### src/rtl/uart_tx_ctrl.sv
// UART transmit controller: drains the TX FIFO one byte per frame and serialises it LSB first.
// Optional even-parity bit between data and stop bits is compiled in with UART_TX_PARITY_EN.

module uart_tx_ctrl #(
  parameter int DataBits = 8,
  parameter int StopBits = 1,
  parameter int DivWidth = 16
) (
  input  logic                clk_i,
  input  logic                rst_i,
  input  logic [DivWidth-1:0] baud_div_i,
  input  logic                fifo_empty_i,
  input  logic [DataBits-1:0] fifo_rd_data_i,
  output logic                fifo_rd_en_o,
  output logic                tx_o,
  output logic                busy_o,
  output logic                frame_done_o
);

  localparam int IdxWidth = $clog2(DataBits);

`ifdef UART_TX_PARITY_EN
  typedef enum logic [2:0] {IDLE, FETCH, START, DATA, PARITY, STOP} state_e;
`else
  typedef enum logic [2:0] {IDLE, FETCH, START, DATA, STOP} state_e;
`endif

  state_e                state_q, state_d;
  logic [DataBits-1:0]   shift_q, shift_d;
  logic [DivWidth-1:0]   div_q, div_d;
  logic [DivWidth-1:0]   cnt_q, cnt_d;
  logic [IdxWidth-1:0]   idx_q, idx_d;
  logic                  stop_q, stop_d;
  logic                  tx_q, tx_d;
`ifdef UART_TX_PARITY_EN
  logic                  par_q, par_d;
`endif

  logic bit_end;

  assign bit_end = (cnt_q == '0);
  assign tx_o    = tx_q;
  assign busy_o  = (state_q != IDLE);

  always_ff @(posedge clk_i) begin
    if (rst_i) begin
      state_q <= IDLE;
      shift_q <= '0;
      div_q   <= '0;
      cnt_q   <= '0;
      idx_q   <= '0;
      stop_q  <= 1'b0;
      tx_q    <= 1'b1;
`ifdef UART_TX_PARITY_EN
      par_q   <= 1'b0;
`endif
    end else begin
      state_q <= state_d;
      shift_q <= shift_d;
      div_q   <= div_d;
      cnt_q   <= cnt_d;
      idx_q   <= idx_d;
      stop_q  <= stop_d;
      tx_q    <= tx_d;
`ifdef UART_TX_PARITY_EN
      par_q   <= par_d;
`endif
    end
  end

  // tx is registered, so each bit value is loaded on the same edge that enters its state
  always_comb begin
    state_d      = state_q;
    shift_d      = shift_q;
    div_d        = div_q;
    cnt_d        = cnt_q;
    idx_d        = idx_q;
    stop_d       = stop_q;
    tx_d         = tx_q;
`ifdef UART_TX_PARITY_EN
    par_d        = par_q;
`endif
    fifo_rd_en_o = 1'b0;
    frame_done_o = 1'b0;

    case (state_q)
      IDLE: begin
        tx_d = 1'b1;
        if (!fifo_empty_i) begin
          fifo_rd_en_o = !rst_i;
          state_d      = FETCH;
        end
      end

      FETCH: begin
        shift_d = fifo_rd_data_i;
`ifdef UART_TX_PARITY_EN
        par_d   = ^fifo_rd_data_i;
`endif
        div_d   = (baud_div_i == '0) ? DivWidth'(1) : baud_div_i;
        cnt_d   = div_d - 1'b1;
        idx_d   = '0;
        stop_d  = 1'b0;
        tx_d    = 1'b0;
        state_d = START;
      end

      START: begin
        if (bit_end) begin
          cnt_d   = div_q - 1'b1;
          tx_d    = shift_q[0];
          state_d = DATA;
        end else begin
          cnt_d = cnt_q - 1'b1;
        end
      end

      DATA: begin
        if (bit_end) begin
          cnt_d = div_q - 1'b1;
          if (idx_q == IdxWidth'(DataBits - 1)) begin
`ifdef UART_TX_PARITY_EN
            tx_d    = par_q;
            state_d = PARITY;
`else
            tx_d    = 1'b1;
            state_d = STOP;
`endif
          end else begin
            idx_d   = idx_q + 1'b1;
            shift_d = shift_q >> 1;
            tx_d    = shift_q[1];
          end
        end else begin
          cnt_d = cnt_q - 1'b1;
        end
      end

`ifdef UART_TX_PARITY_EN
      PARITY: begin
        if (bit_end) begin
          cnt_d   = div_q - 1'b1;
          tx_d    = 1'b1;
          state_d = STOP;
        end else begin
          cnt_d = cnt_q - 1'b1;
        end
      end
`endif

      STOP: begin
        if (bit_end) begin
          if (stop_q == 1'(StopBits - 1)) begin
            frame_done_o = 1'b1;
            state_d      = IDLE;
          end else begin
            stop_d = 1'b1;
            cnt_d  = div_q - 1'b1;
          end
        end else begin
          cnt_d = cnt_q - 1'b1;
        end
      end

      default: state_d = IDLE;
    endcase
  end

endmodule

### config.mk
export PLATFORM = ihp-sg13g2
export DESIGN_NAME = uart_tx_ctrl
export DESIGN_NICKNAME = d
export VERILOG_FILES = /design/src/rtl/uart_tx_ctrl.sv
export SDC_FILE = /design/constraint.sdc
export NUM_CORES = 1
export LEC_CHECK = 0
export ABC_AREA = 1
export BUFFER_PORTS_ARGS = -buffer_cell sg13g2_buf_2
export CAP_MARGIN = 10
export CORE_UTILIZATION = 40
export DETAILED_ROUTE_END_ITERATION = 12
export GPL_ROUTABILITY_DRIVEN = 0
export GPL_TIMING_DRIVEN = 0
export HOLD_SLACK_MARGIN = 0.15
export SYNTH_ARGS = -nofsm -noshare
export SYNTH_HDL_FRONTEND = slang
export SYNTH_SLANG_ARGS = --single-unit
### constraint.sdc
create_clock -name clk_i -period 2.05 [get_ports clk_i]
set_input_delay 0.615 -clock clk_i [delete_from_list [all_inputs] [get_ports clk_i]]
set_output_delay 0.615 -clock clk_i [all_outputs]
set_load 0.005 [all_outputs]
### ihp-sg13g2_excerpts/config.mk
# Excerpt of ihp-sg13g2/config.mk
# The design's config.mk overrides what is set with ?=.
export DONT_USE_CELLS += \
sg13g2_lgcp_1 \
sg13g2_sighold \
sg13g2_slgcp_1 \
sg13g2_dfrbp_2
export CORE_MARGIN ?= 17.5
export PLACE_DENSITY ?= 0.65
export MIN_ROUTING_LAYER    ?= Metal2
export MAX_ROUTING_LAYER    ?= Metal5
### ihp-sg13g2_excerpts/tech.lef
# Excerpt of ihp-sg13g2/lef/sg13g2_tech.lef
LAYER Metal2
  TYPE ROUTING ;
  DIRECTION VERTICAL ;
  PITCH 0.48 ;
  WIDTH 0.20 ;
END Metal2
LAYER Metal3
  TYPE ROUTING ;
  DIRECTION HORIZONTAL ;
  PITCH 0.42 ;
  WIDTH 0.20 ;
END Metal3
LAYER Metal4
  TYPE ROUTING ;
  DIRECTION VERTICAL ;
  PITCH 0.48 ;
  WIDTH 0.20 ;
END Metal4
LAYER Metal5
  TYPE ROUTING ;
  DIRECTION HORIZONTAL ;
  PITCH 0.42 ;
  WIDTH 0.20 ;
END Metal5
# Excerpt of ihp-sg13g2/lef/sg13g2_stdcell.lef
SITE CoreSite
  CLASS CORE ;
  SIZE 0.48 BY 3.78 ;
END CoreSite
### ihp-sg13g2_excerpts/setRC.tcl
# Excerpt of ihp-sg13g2/setRC.tcl
# Resistance in kohm and capacitance in pF, per um of wire. Final timing uses extracted values instead.
set_layer_rc -layer Metal2 -resistance 2.53519E-03 -capacitance 1.69121E-04
set_layer_rc -layer Metal3 -resistance 1.54329E-03 -capacitance 1.82832E-04
set_layer_rc -layer Metal4 -resistance 6.31424E-04 -capacitance 1.66454E-04
set_layer_rc -layer Metal5 -resistance 6.84051E-04 -capacitance 8.57431E-05
set_wire_rc -signal -resistance 2.07259E-03 -capacitance 1.73072E-04
set_wire_rc -clock -resistance 2.48603E-03 -capacitance 1.44812E-04
### ihp-sg13g2_excerpts/cells.lib
/* Parts of the Liberty data used for synthesis and timing (excerpt, values as in the source). It
   holds, for a selection of cell families, the type with the most instances after synthesis of run
   1. It also covers part of the worst setup path after synthesis of run 1. Some of that path's arcs
   have their delay table, in full. Other cells, attributes and tables are omitted. */
/* ihp-sg13g2/lib/sg13g2_stdcell_typ_1p20V_25C.lib */
library (sg13g2_stdcell_typ_1p20V_25C) {
  delay_model : table_lookup;
  capacitive_load_unit (1,pf);
  leakage_power_unit : "1pW";
  time_unit : "1ns";
  voltage_unit : "1V";
  nom_temperature : 25;
  nom_voltage : 1.2;
  operating_conditions (sg13g2_stdcell_typ_1p20V_25C) {
    process : 1;
    temperature : 25;
    voltage : 1.2;
  }
  lu_table_template (TIMING_DELAY_7x7ds1) {
    variable_1 : input_net_transition;
    variable_2 : total_output_net_capacitance;
  }
  cell (sg13g2_a21oi_1) {
    area : 9.072;
    cell_leakage_power : 114.477;
    pin (Y) {
      direction : "output";
      function : "!((A1*A2)+B1)";
    }
    pin (A1) {
      direction : "input";
      capacitance : 0.00301392;
    }
    pin (A2) {
      direction : "input";
      capacitance : 0.00304949;
    }
    pin (B1) {
      direction : "input";
      capacitance : 0.00287829;
    }
  }
  cell (sg13g2_inv_1) {
    area : 5.4432;
    cell_leakage_power : 63.0032;
    pin (Y) {
      direction : "output";
      function : "!(A)";
      timing () {
        related_pin : "A";
        timing_sense : negative_unate;
        timing_type : combinational;
        cell_fall (TIMING_DELAY_7x7ds1) {
          index_1 ("0.0186, 0.0966, 0.174, 0.3294, 0.6408, 1.263, 2.5074");
          index_2 ("0.001, 0.0234, 0.039, 0.0648, 0.108, 0.18, 0.3");
          values ( \
            "0.0198838, 0.0721482, 0.106608, 0.163526, 0.258838, 0.417664, 0.68239", \
            "0.0396842, 0.11785, 0.155482, 0.21366, 0.309006, 0.467732, 0.732414", \
            "0.0504068, 0.151895, 0.196172, 0.259858, 0.357974, 0.517016, 0.781368", \
            "0.0639681, 0.20284, 0.259958, 0.33725, 0.447722, 0.613551, 0.87889", \
            "0.0825663, 0.278092, 0.355484, 0.457674, 0.59548, 0.788178, 1.07181", \
            "0.10692, 0.382434, 0.493138, 0.633677, 0.820791, 1.06594, 1.40599", \
            "0.138582, 0.518518, 0.678865, 0.883179, 1.1421, 1.4823, 1.92415" \
          );
        }
      }
    }
    pin (A) {
      direction : "input";
      capacitance : 0.00286745;
    }
  }
  cell (sg13g2_nand3_1) {
    area : 9.072;
    pin (Y) {
      direction : "output";
      function : "!(A*B*C)";
      timing () {
        related_pin : "C";
        timing_sense : negative_unate;
        timing_type : combinational;
        cell_rise (TIMING_DELAY_7x7ds1) {
          index_1 ("0.0186, 0.0966, 0.174, 0.3294, 0.6408, 1.263, 2.5074");
          index_2 ("0.001, 0.0234, 0.039, 0.0648, 0.108, 0.18, 0.3");
          values ( \
            "0.0313866, 0.0958941, 0.139441, 0.211636, 0.330721, 0.53022, 0.861751", \
            "0.0617536, 0.139592, 0.184045, 0.255866, 0.375537, 0.575159, 0.906614", \
            "0.0792797, 0.175198, 0.224006, 0.298042, 0.417999, 0.617091, 0.948859", \
            "0.102656, 0.231595, 0.291776, 0.376799, 0.503878, 0.705288, 1.03718", \
            "0.132787, 0.314283, 0.394878, 0.504831, 0.656829, 0.876483, 1.21634", \
            "0.167397, 0.421963, 0.536974, 0.685804, 0.887002, 1.15827, 1.54223", \
            "0.202573, 0.555001, 0.719473, 0.935239, 1.21367, 1.58174, 2.07117" \
          );
        }
      }
    }
    pin (A) {
      direction : "input";
      capacitance : 0.00287977;
    }
    pin (B) {
      direction : "input";
      capacitance : 0.00300949;
    }
    pin (C) {
      direction : "input";
      capacitance : 0.00297917;
    }
  }
  cell (sg13g2_nor2_1) {
    area : 7.2576;
    cell_leakage_power : 82.9235;
    pin (Y) {
      direction : "output";
      function : "!(A+B)";
      timing () {
        related_pin : "A";
        timing_sense : negative_unate;
        timing_type : combinational;
        cell_fall (TIMING_DELAY_7x7ds1) {
          index_1 ("0.0186, 0.0966, 0.174, 0.3294, 0.6408, 1.263, 2.5074");
          index_2 ("0.001, 0.0234, 0.039, 0.0648, 0.108, 0.18, 0.3");
          values ( \
            "0.025147, 0.0766595, 0.111257, 0.168277, 0.263659, 0.422567, 0.687349", \
            "0.0514367, 0.123247, 0.160424, 0.218452, 0.313842, 0.472716, 0.7375", \
            "0.0665129, 0.158645, 0.202051, 0.265063, 0.362905, 0.521918, 0.786488", \
            "0.0866908, 0.21205, 0.267323, 0.343777, 0.45335, 0.618683, 0.883989", \
            "0.113926, 0.290583, 0.365769, 0.466, 0.602317, 0.793894, 1.07699", \
            "0.148626, 0.400171, 0.507214, 0.64446, 0.829718, 1.07396, 1.41199", \
            "0.191444, 0.541828, 0.697173, 0.897456, 1.15292, 1.49153, 1.93182" \
          );
        }
      }
    }
    pin (A) {
      direction : "input";
      capacitance : 0.00304068;
    }
    pin (B) {
      direction : "input";
      capacitance : 0.00291906;
    }
  }
}
; ---- Use of the excerpt's cells after synthesis of run 1
[synth_cell_usage]
columns = lib_cell, n, total_area_um2
row1 = a21oi_1, 60, 544.3
row2 = inv_1, 51, 277.6
row3 = nor2_1, 49, 355.6
row4 = nand3_1, 10, 90.7
row5 = types not in the excerpt (23), 197, 3763.1
row6 = all cells, 367, 5031.3

; ---- Worst setup path after synthesis of run 1, arc by arc
; OpenSTA, ideal clock, no wires.
[synth_launch]
kind = input to register
input_arrival_ns = 0.6150
[synth_arcs]
columns = lib_cell, arc, edges, in_slew_ns, output_load_pF, cell_delay_ns
row1 = inv_1, A to Y, rise to fall, 0.0000, 0.0059, 0.0253
row2 = nand3_1, C to Y, fall to rise, 0.0211, 0.0030, 0.0382
row3 = nor2_1, A to Y, rise to fall, 0.0324, 0.0029, 0.0344
row4 = nand2_1, B to Y, fall to rise, 0.0227, 0.0059, 0.0420
row5 = nand2_1, A to Y, rise to fall, 0.0380, 0.0055, 0.0555
row6 = nand2_2, B to Y, fall to rise, 0.0465, 0.0155, 0.0562
row7 = nand3_1, B to Y, rise to fall, 0.0493, 0.0133, 0.1398
row8 = nor3_2, C to Y, fall to rise, 0.1357, 0.0175, 0.1565
row9 = nand3_1, A to Y, rise to fall, 0.1570, 0.0127, 0.1670
row10 = nor3_2, C to Y, fall to rise, 0.1529, 0.0089, 0.1188
row11 = nand3_1, A to Y, rise to fall, 0.1104, 0.0136, 0.1574
row12 = nor3_2, C to Y, fall to rise, 0.1438, 0.0170, 0.1560
row13 = nand3_1, A to Y, rise to fall, 0.1550, 0.0028, 0.0950
row14 = nand2_1, A to Y, fall to rise, 0.0791, 0.0057, 0.0559
row15 = nand2_2, A to Y, rise to fall, 0.0450, 0.0055, 0.0454
row16 = nor2b_2, A to Y, fall to rise, 0.0339, 0.0058, 0.0494
row17 = nor2b_2, A to Y, rise to fall, 0.0447, 0.0014, 0.0271
[synth_capture]
arrival_time_ns = 2.0350
required_time_ns = 1.9314
slack_ns = -0.1036

==> impl_metrics.json, run 1 <==
{
  "status": "completed",
  "die_area_mm2": 0.0217,
  "dieHeight_um": 147,
  "synthCells": 367,
  "ys.flop_type": "dfrbpq_1",
  "grt_pass1_wl_mm": 17.5,
  "final_antenna_net_count": 0,
  "n_antenna_cell": 0,
  "h-tree-depth": 3,
  "n_tap_cell": 0,
  "grt_max_degree": 9,
  "synth_area_leaders": "dfrbpq_1 (47%), a21oi_1 (11%), nor2_1 (7.1%), nand2_1 (5.6%), o21ai_1 (5.6%)",
  "clkLatencyLatePin_ns": 0.23,
  "dr_total_vias": 2847,
  "die_w_um": 147,
  "critPathMaxStageDelay_ns": 0.20,
  "worst_slew_pin_slew_ns": 0.224,
  "required_ns": 2.16,
  "yosysWarnings": 1,
  "synth_commonest_cells": "a21oi_1 (60), inv_1 (51), nor2_1 (49), dfrbpq_1 (48), nand2_1 (39)",
  "regArea_mm2": 0.00238,
  "post_layout_nonfiller_instances": 528,
  "startpoint_type": "flip-flop",
  "path_clk_slew_ns": 0.05,
  "syn_area_mm2": 0.00503,
  "cts-buffers-inserted": 9,
  "fmax_mhz": 493,
  "multiInputGateArea_mm2": 0.00234,
  "grt_pass1_vias": 2831,
  "fin_crit_sh": 0.989,
  "crit_path_end_kind": "flip-flop",
  "nNetsFinal": 557,
  "crit_type": "flip-flop to flip-flop",
  "areaGrowthSynthToFinish_pct": 32.8,
  "ir_drop_mv": 7.25,
  "yosysSeqAreaShare": 0.467,
  "pre_cts_ws_ns": -0.615,
  "drv_cap": 0,
  "drc_errors": 0,
  "hold_viol": 0,
  "rsz0062_at_grt": "true",
  "grt-ovfl-total": 0,
  "placed_cell_area_mm2": 0.00580,
  "coreArea_mm2": 0.0123,
  "synth_most_common_cell": "a21oi_1",
  "synth_cell_type_count": 27,
  "drv_fanout": 0,
  "clock_sinks": 48,
  "path_cells": "inv_4, nand2_2, nor2_2, buf_8, buf_16, o21ai_1, a21oi_2, nand3_1, nor3_2, nand3_1, nor3_2, nand3_1, nor3_2, buf_2, xor2_1, a21oi_1",
  "place_hpwl_mm": 7.58,
  "finalWirelength_mm": 11.2,
  "track_usage": 0.0710,
  "holdWs_ns": 0.296,
  "setup_viol": 0,
  "syn_avg_cell_area_um2": 13.7,
  "wire_per_inst_um": 21.2,
  "final_cell_area_mm2": 0.00668,
  "hold_path.class": "flip-flop to flip-flop",
  "worstPathBufferInverterCount": 4,
  "cp_top_family": "simple AND/OR/NAND/NOR gates",
  "cts_buffer_depth": 2,
  "fin_ws_ns": 0.0229,
  "synth-seq-cells": 48,
  "yosys.area.top_type": "dfrbpq_1",
  "timing.final.max_slew_violations": 0,
  "period_needed_ns": 2.03,
  "clock-root-buffer": "buf_4",
  "start_util": 0.410,
  "tns_ns": 0,
  "leakagePower_uw": 0.379,
  "crit_path_top_delay_cell": "dfrbpq_2",
  "antenna_found_initial": 0,
  "arrival_ns": 2.13,
  "synth_top_area_share": 0.467,
  "drt_iter0_drc": 288,
  "io_buffers": 29,
  "fillCellCount": 708,
  "rows": 29,
  "tritoncts": "built",
  "drive_above_1_share": 0.225,
  "drt_pre_antenna_iters": 4,
  "top_level_ports": 31,
  "vias_per_cell": 5.39,
  "cts_hold_buf": 0,
  "dpl.cell_count": 460,
  "max_slew_margin": 0.911,
  "crit_fanout": 6,
  "powerDensity_mw_per_mm2": 624,
  "skew_ns": 0.00308
}
[kinds of logic after synthesis]
| kind of cell | after synthesis | synth area share |
|---|---|---|
| other | 1 | 0.00144 |
| and+or+nand+nor | 142 | 0.234 |
| DFF | 48 | 0.467 |
| AOI/OAI and AO/OA | 100 | 0.190 |
| xor gates and xnor gates | 7 | 0.0202 |
| buffers and inverters | 69 | 0.0869 |
[stage by stage]
| stage | total power, uW | util |
|---|---|---|
| floorplan | 2750 | - |
| global placement | 3040 | 0.463 |
| detailed placement | 3140 | 0.473 |
| CTS | 3860 | 0.523 |
| global route | 4440 | 0.545 |
| finish | 4170 | 0.545 |
[repair_timing]
item,CTS,global route
gates resized for setup,28,38
setup buffers,51,18
hold endpoints to repair,0,0
endpoints found under the setup margin,13,14
pin swaps,14,19
[routing by layer]
layer	routed length (um)	global-route usage
Metal2	6000	0.182
Metal3	4450	0.103
Metal4	749	0.00937
Metal5	3	0
[state kept, by name (all words and copies together) (netlist names)]
name,flops
tx_o,1
stop_q,1
cnt_q,16
state_q,3
idx_q,3
div_q,16
shift_q,8
[cell type report]
| cell class | count | share of cell area |
|---|---|---|
| inverter | 55 | 0.0510 |
| clock buffer | 9 | 0.0195 |
| tie | 48 | 0.0521 |
| multi-input combinational | 249 | 0.349 |
| buffer | 14 | 0.0258 |
| timing repair buffer | 105 | 0.147 |
| sequential | 48 | 0.355 |
[power by group]
part           switching (uW)  internal (uW)
clock                     203            162
sequential                121           1670
combinational            1090            921
[final timing paths]
check | startpoint | endpoint | slack, ns | cells past startpoint
min | stop_q$_SDFFE_PP0P_ | stop_q$_SDFFE_PP0P_ | 0.30 | 2
min reg2reg | stop_q$_SDFFE_PP0P_ | stop_q$_SDFFE_PP0P_ | 0.30 | 2
max reg2reg | state_q[2]$_SDFFE_PP0P_ | cnt_q[13]$_SDFFE_PP0P_ | 0.02 | 16
max | state_q[2]$_SDFFE_PP0P_ | cnt_q[13]$_SDFFE_PP0P_ | 0.02 | 16
[cell usage in the layout (no fill, tap or decap)]
cell type  count
inv_1         42
nand2b_2       1
xor2_1         4
nand3b_1       2
nand4_1        2
nor3_2         3
buf_4          9
inv_4          5
dfrbpq_2      13
nor3_1        12
nand2_2        9
a21oi_2        3
a21oi_1       58
nand2_1       33
buf_2         39
buf_1         72
buf_16         4
nor2_2        16
xnor2_1        3
tiehi         48
nand3_1       10
nor2b_2        5
nor2_1        35
dfrbpq_1      35
o21ai_1       31
nor2b_1       14
a221oi_1       8
inv_2          8
buf_8          4
[worst min-delay path, cell delays in order, from the launching register on]
cell,delay (ns)
dfrbpq_1,0.19
inv_1,0.04
nor3_1,0.04
No activity file was read; power rests on OpenSTA's default activity.
==> run 2: changes to the inputs <==
--- a/config.mk
+++ b/config.mk
@@ -8,7 +8,9 @@
 export ABC_AREA = 1
 export BUFFER_PORTS_ARGS = -buffer_cell sg13g2_buf_2
 export CAP_MARGIN = 10
+export CORE_MARGIN = 30
 export CORE_UTILIZATION = 40
+export CTS_BUF_LIST = sg13g2_buf_4 sg13g2_buf_8
 export DETAILED_ROUTE_END_ITERATION = 12
 export GPL_ROUTABILITY_DRIVEN = 0
 export GPL_TIMING_DRIVEN = 0
==> constraint.sdc (replaced) <==
create_clock -name clk_i -period 2.4 [get_ports clk_i]
set_input_delay 0.72 -clock clk_i [delete_from_list [all_inputs] [get_ports clk_i]]
set_output_delay 0.72 -clock clk_i [all_outputs]
set_load 0.005 [all_outputs]
==> impl_metrics.json, run 2 (synthesized netlist as in run 1, its figures left out) <==
{
  "powerDensity_mw_per_mm2": 512,
  "layout_commonest_cell": "a21oi_1",
  "clkLatencyLatePin_ns": 0.24,
  "switching_share": 0.334,
  "timing.final.max_slew_violations": 0,
  "n_tap_cell": 0,
  "antenna_found_initial": 0,
  "crit_path_top_delay_cell": "nor3_2",
  "crit_type": "input port to flip-flop",
  "fmax_mhz": 446,
  "cts-buffers-inserted": 9,
  "tns_ns": 0,
  "wl_metal4_um": 113,
  "drv_fanout": 0,
  "required_ns": 2.53,
  "post-route-util": 0.496,
  "path_cells": "buf_2, inv_1, nand3_1, nor2_2, nand2_1, nand2_1, nand2_2, nand3_1, nor3_2, nand3_1, nor3_2, nand3_1, nor3_2, nand3_1, nand2_1, nand2_2, nor2b_2, nor2b_2",
  "coreArea_mm2": 0.0123,
  "crit_fanout": 5,
  "metal2_length_mm": 5.82,
  "grt_pass1_vias": 2670,
  "nNetsFinal": 516,
  "setup_viol": 0,
  "path_depth": 18,
  "status": "completed",
  "hold-path-cell-count": 2,
  "worstPathBufferInverterCount": 2,
  "worst_slew_pin_slew_ns": 0.258,
  "comb_power_share": 0.415,
  "startpoint_type": "input port",
  "r2r-start": "state_q[2]$_SDFFE_PP0P_",
  "p_seq_frac": 0.484,
  "drc_errors": 0,
  "wire_per_inst_um": 21.2,
  "die_w_um": 172,
  "ir_drop_mv": 5.76,
  "dpl.cell_count": 460,
  "place_hpwl_mm": 8.08,
  "n_antenna_cell": 0,
  "grt-busiest-layer": "Metal2",
  "layout_common_cells": "a21oi_1 (60), inv_1 (51), nor2_1 (48), tiehi (48), dfrbpq_1 (46)",
  "critPathMaxStageDelay_ns": 0.19,
  "reg2reg_depth": 18,
  "drive_above_1_share": 0.142,
  "max_slew_margin": 0.897,
  "period_needed_ns": 2.24,
  "drt_pre_antenna_iters": 4,
  "top_regs": "cnt_q x16, div_q x16, shift_q x8",
  "cts_hold_buf": 0,
  "path_clk_slew_ns": 0.05,
  "drt_iter0_drc": 110,
  "metal4_usage": 0,
  "top_level_ports": 31,
  "p_sw_uw": 1040,
  "track_usage": 0.0485,
  "post_layout_nonfiller_instances": 487,
  "h-tree-depth": 3,
  "crit_path_end_kind": "flip-flop",
  "arrival_ns": 2.37,
  "p_total_uw": 3120,
  "finalWirelength_mm": 10.3,
  "hold_path.class": "flip-flop to flip-flop",
  "die_area_mm2": 0.0296,
  "clock-root-buffer": "buf_4",
  "drv_cap": 0,
  "grt_max_degree": 9,
  "use_metal2": 0.122,
  "cp_top_family": "simple AND/OR/NAND/NOR gates",
  "hold_viol": 0,
  "dieHeight_um": 172,
  "rows": 29,
  "areaGrowthSynthToFinish_pct": 21.0,
  "leakagePower_uw": 0.402,
  "critPathMostFrequentCell": "nand3_1",
  "p_int_uw": 2080,
  "cts_buffer_depth": 2,
  "clock_sinks": 48,
  "tritoncts": "built",
  "io_buffers": 29,
  "grt_pass1_wl_mm": 16.0,
  "skew_ns": 0.00754,
  "hold_start": "div_q[12]$_SDFFE_PP0P_",
  "fin_crit_sh": 0.934,
  "start_util": 0.410,
  "dr_total_vias": 2601,
  "wl_metal3_mm": 4.39,
  "holdWs_ns": 0.305,
  "critPathLaunch": "baud_div_i[14]",
  "grt_util_metal3": 0.0771,
  "vias_per_cell": 5.34,
  "power.share.clock": 0.102,
  "final_antenna_net_count": 0,
  "grt-ovfl-total": 0
}
## run 2: cell count changes in the layout (fill, tap and decap cells not counted), moves of 4 or more
cell      previous run  this run
inv_4                5         1
nor2_1              35        48
buf_1               72        38
nand2_2              9         4
inv_2                8         3
buf_4                9        14
nand2_1             33        38
buf_16               4         0
dfrbpq_2            13         2
nor2_2              16         3
buf_2               39        33
inv_1               42        51
dfrbpq_1            35        46
## run 2: final cells by class
cell class	count	area (um^2)
repair buffers	64	568
plain buffers	14	127
multi-input cells	249	2250
inverters	55	310
flip-flops and latches	48	2360
fillers	769	6170
tie cells	48	348
clock buffers	9	131
## run 2: stage by stage
stage / area, um^2 / setup slack (ns)
global route: 6090 / -0.0103
finish: 6090 / 0.157
CTS: 5940 / 0.00116
detailed placement: 5760 / -0.309
floorplan: 5370 / 0.141
global placement: 5640 / -0.243
## run 2: timing repair
action                     4_1_cts  5_1_grt
setup endpoints to repair        5        5
gates resized for setup          1       16
pin swaps                        4       10
setup buffers                    6       12
## run 2: power by group through the flow
stage               combinational (uW)  sequential (uW)  clock, uW
floorplan                          858             1490          0
global placement                  1080             1510          0
detailed placement                1160             1520          0
CTS                               1200             1510        326
global route                      1450             1520        355
finish                            1290             1510        317
## run 2: worst register-to-register path: stages, from the launching register on
cell and delay, ns:
dfrbpq_2 0.22, inv_4 0.03, nand2_2 0.07, nor2_2 0.14, buf_8 0.11, buf_4 0.12
o21ai_1 0.08, a21oi_2 0.08, nand3_1 0.16, nor3_2 0.13, nand3_1 0.14, nor3_2 0.16
nand3_1 0.16, nor3_2 0.19, nand3_1 0.11, nand2_1 0.05, nand2_2 0.05, nor2b_2 0.06
nor2b_2 0.03
## run 2: path summary, 6_finish.rpt
kind | slack, ns | to
hold reg to reg | 0.31 | div_q[12]$_SDFFE_PP0P_
setup reg to reg | 0.20 | cnt_q[15]$_SDFFE_PP0P_
setup / recovery | 0.16 | cnt_q[15]$_SDFFE_PP0P_
hold / removal | 0.31 | div_q[12]$_SDFFE_PP0P_
## run 2: metal layers
layer / share of wire / up-vias
Metal2: 0.56 / 1134
Metal4: 0.011 / 0
Metal3: 0.43 / 37
Metal5: 0 / -
Metal1: - / 1430
==> run 3: changes to the inputs <==
==> constraint.sdc (replaced) <==
create_clock -name clk_i -period 2.25 [get_ports clk_i]
set_input_delay 0.675 -clock clk_i [delete_from_list [all_inputs] [get_ports clk_i]]
set_output_delay 0.675 -clock clk_i [all_outputs]
set_load 0.005 [all_outputs]
==> impl_metrics.json, run 3 (synthesized netlist as in run 1, its figures left out) <==
{
  "startpoint_type": "input port",
  "top_level_ports": 31,
  "track_usage": 0.0492,
  "hold_path.class": "flip-flop to flip-flop",
  "drc_errors": 0,
  "vias_per_cell": 5.36,
  "comb_power_share": 0.422,
  "drive_above_1_share": 0.159,
  "grt_pass1_vias": 2683,
  "period_needed_ns": 2.08,
  "cts_buffer_depth": 2,
  "fmax_mhz": 481,
  "nNetsFinal": 521,
  "p_seq_frac": 0.479,
  "powerDensity_mw_per_mm2": 549,
  "io_buffers": 29,
  "ir_drop_mv": 6.13,
  "dieHeight_um": 172,
  "max_slew_margin": 0.903,
  "die_w_um": 172,
  "p_int_uw": 2250,
  "hold_viol": 0,
  "layout_commonest_cell": "a21oi_1",
  "clock-root-buffer": "buf_4",
  "crit_path_end_kind": "flip-flop",
  "crit_type": "input port to flip-flop",
  "placed_cell_area_mm2": 0.00576,
  "fin_crit_sh": 0.923,
  "areaGrowthSynthToFinish_pct": 22.3,
  "h-tree-depth": 3,
  "start_util": 0.410,
  "antenna_found_initial": 0,
  "place_hpwl_mm": 8.08,
  "top_regs": "cnt_q x16, div_q x16, shift_q x8",
  "drt_iter0_drc": 111,
  "arrival_ns": 2.20,
  "clock_sinks": 48,
  "critPathMostFrequentCell": "nand3_1",
  "final_antenna_net_count": 0,
  "pre_cts_ws_ns": -0.414,
  "timing.final.max_slew_violations": 0,
  "required_ns": 2.38,
  "crit_path_top_delay_cell": "nand3_1",
  "grt-ovfl-total": 0,
  "final_cell_area_mm2": 0.00615,
  "path_clk_slew_ns": 0.05,
  "coreArea_mm2": 0.0123,
  "tritoncts": "built",
  "power.share.clock": 0.100,
  "critPathMaxStageDelay_ns": 0.16,
  "fin_ws_ns": 0.173,
  "cts_hold_buf": 0,
  "clkLatencyLatePin_ns": 0.23,
  "p_sw_uw": 1130,
  "metal2_length_mm": 5.90,
  "skew_ns": 0.00699,
  "layout_common_cells": "a21oi_1 (60), inv_1 (51), nor2_1 (48), tiehi (48), buf_1 (41)",
  "n_antenna_cell": 0,
  "fillCellCount": 761,
  "finalWirelength_mm": 10.5,
  "drv_cap": 0,
  "post-route-util": 0.502,
  "grt_max_degree": 9,
  "n_tap_cell": 0,
  "cts-buffers-inserted": 9,
  "setup_viol": 0,
  "wire_per_inst_um": 21.3,
  "path_cells": "buf_2, inv_1, nand3_1, nor2_2, nand2_1, nand2_1, nand2_2, nand3_1, nor3_2, nand3_1, nor3_2, nand3_1, nor3_2, nand3_1, nand2_1, nand2_2, nor2b_2, nor2b_2",
  "drv_fanout": 0,
  "grt_pass1_wl_mm": 16.3,
  "worst_slew_pin_slew_ns": 0.244,
  "leakagePower_uw": 0.400,
  "drt_pre_antenna_iters": 4,
  "wl_metal4_um": 156,
  "rows": 29,
  "status": "completed",
  "crit_fanout": 5,
  "die_area_mm2": 0.0296,
  "wl_metal3_mm": 4.38,
  "switching_share": 0.334,
  "dr_total_vias": 2638
}
-- run 3: worst max-delay path, delay by kind of cell --
family                 cells  cell delay (ns)
buffers and inverters      2             0.09
AND/OR/NAND/NOR           16             1.45
-- run 3: layout make-up --
class / instances / area (um^2) / area share
buffer: 14 / 129 / 0.0209
clock buffer: 9 / 131 / 0.0212
tie: 48 / 348 / 0.0566
inverter: 55 / 310 / 0.0504
sequential: 48 / 2370 / 0.385
multi-input combinational: 249 / 2250 / 0.365
timing repair buffer: 69 / 621 / 0.101
-- run 3: metal layers --
metal / up-vias / share of wire / global-route usage
Metal3: 45 / 0.42 / 0.0776
Metal4: 3 / 0.015 / 0
Metal2: 1148 / 0.56 / 0.124
Metal1: 1442 / - / -
Metal5: - / 0.0035 / 0
-- run 3: power groups by stage --
stage | Clock, uW | Sequential, uW | Combinational, uW
finish | 336 | 1620 | 1420
CTS | 348 | 1610 | 1320
global placement | 0 | 1620 | 1150
detailed placement | 0 | 1620 | 1240
global route | 379 | 1630 | 1590
floorplan | 0 | 1590 | 915
-- run 3: final timing paths --
| kind | startpoint | end | slack (ns) | cells after the start |
|---|---|---|---|---|
| min | div_q[12]$_SDFFE_PP0P_ | div_q[12]$_SDFFE_PP0P_ | 0.30 | 2 |
| max | baud_div_i[14] | cnt_q[15]$_SDFFE_PP0P_ | 0.17 | 18 |
| min reg2reg | div_q[12]$_SDFFE_PP0P_ | div_q[12]$_SDFFE_PP0P_ | 0.30 | 2 |
| max reg2reg | state_q[1]$_SDFFE_PP0P_ | cnt_q[15]$_SDFFE_PP0P_ | 0.19 | 18 |
-- run 3: per-stage QoR --
stage	cells	hold WS [ns]	power, uW	setup TNS [ns]
floorplan	414	0.268	2500	0
detailed placement	460	0.295	2860	-1.55
CTS	480	0.310	3270	0
global placement	443	0.283	2770	-3.84
global route	492	0.327	3600	-0.0178
finish	492	0.303	3380	0
-- run 3: repair_timing --
action / CTS / global route
endpoints found under the setup margin: 5 / 12
setup buffers: 11 / 12
gates resized for setup: 7 / 21
pin swaps: 10 / 16
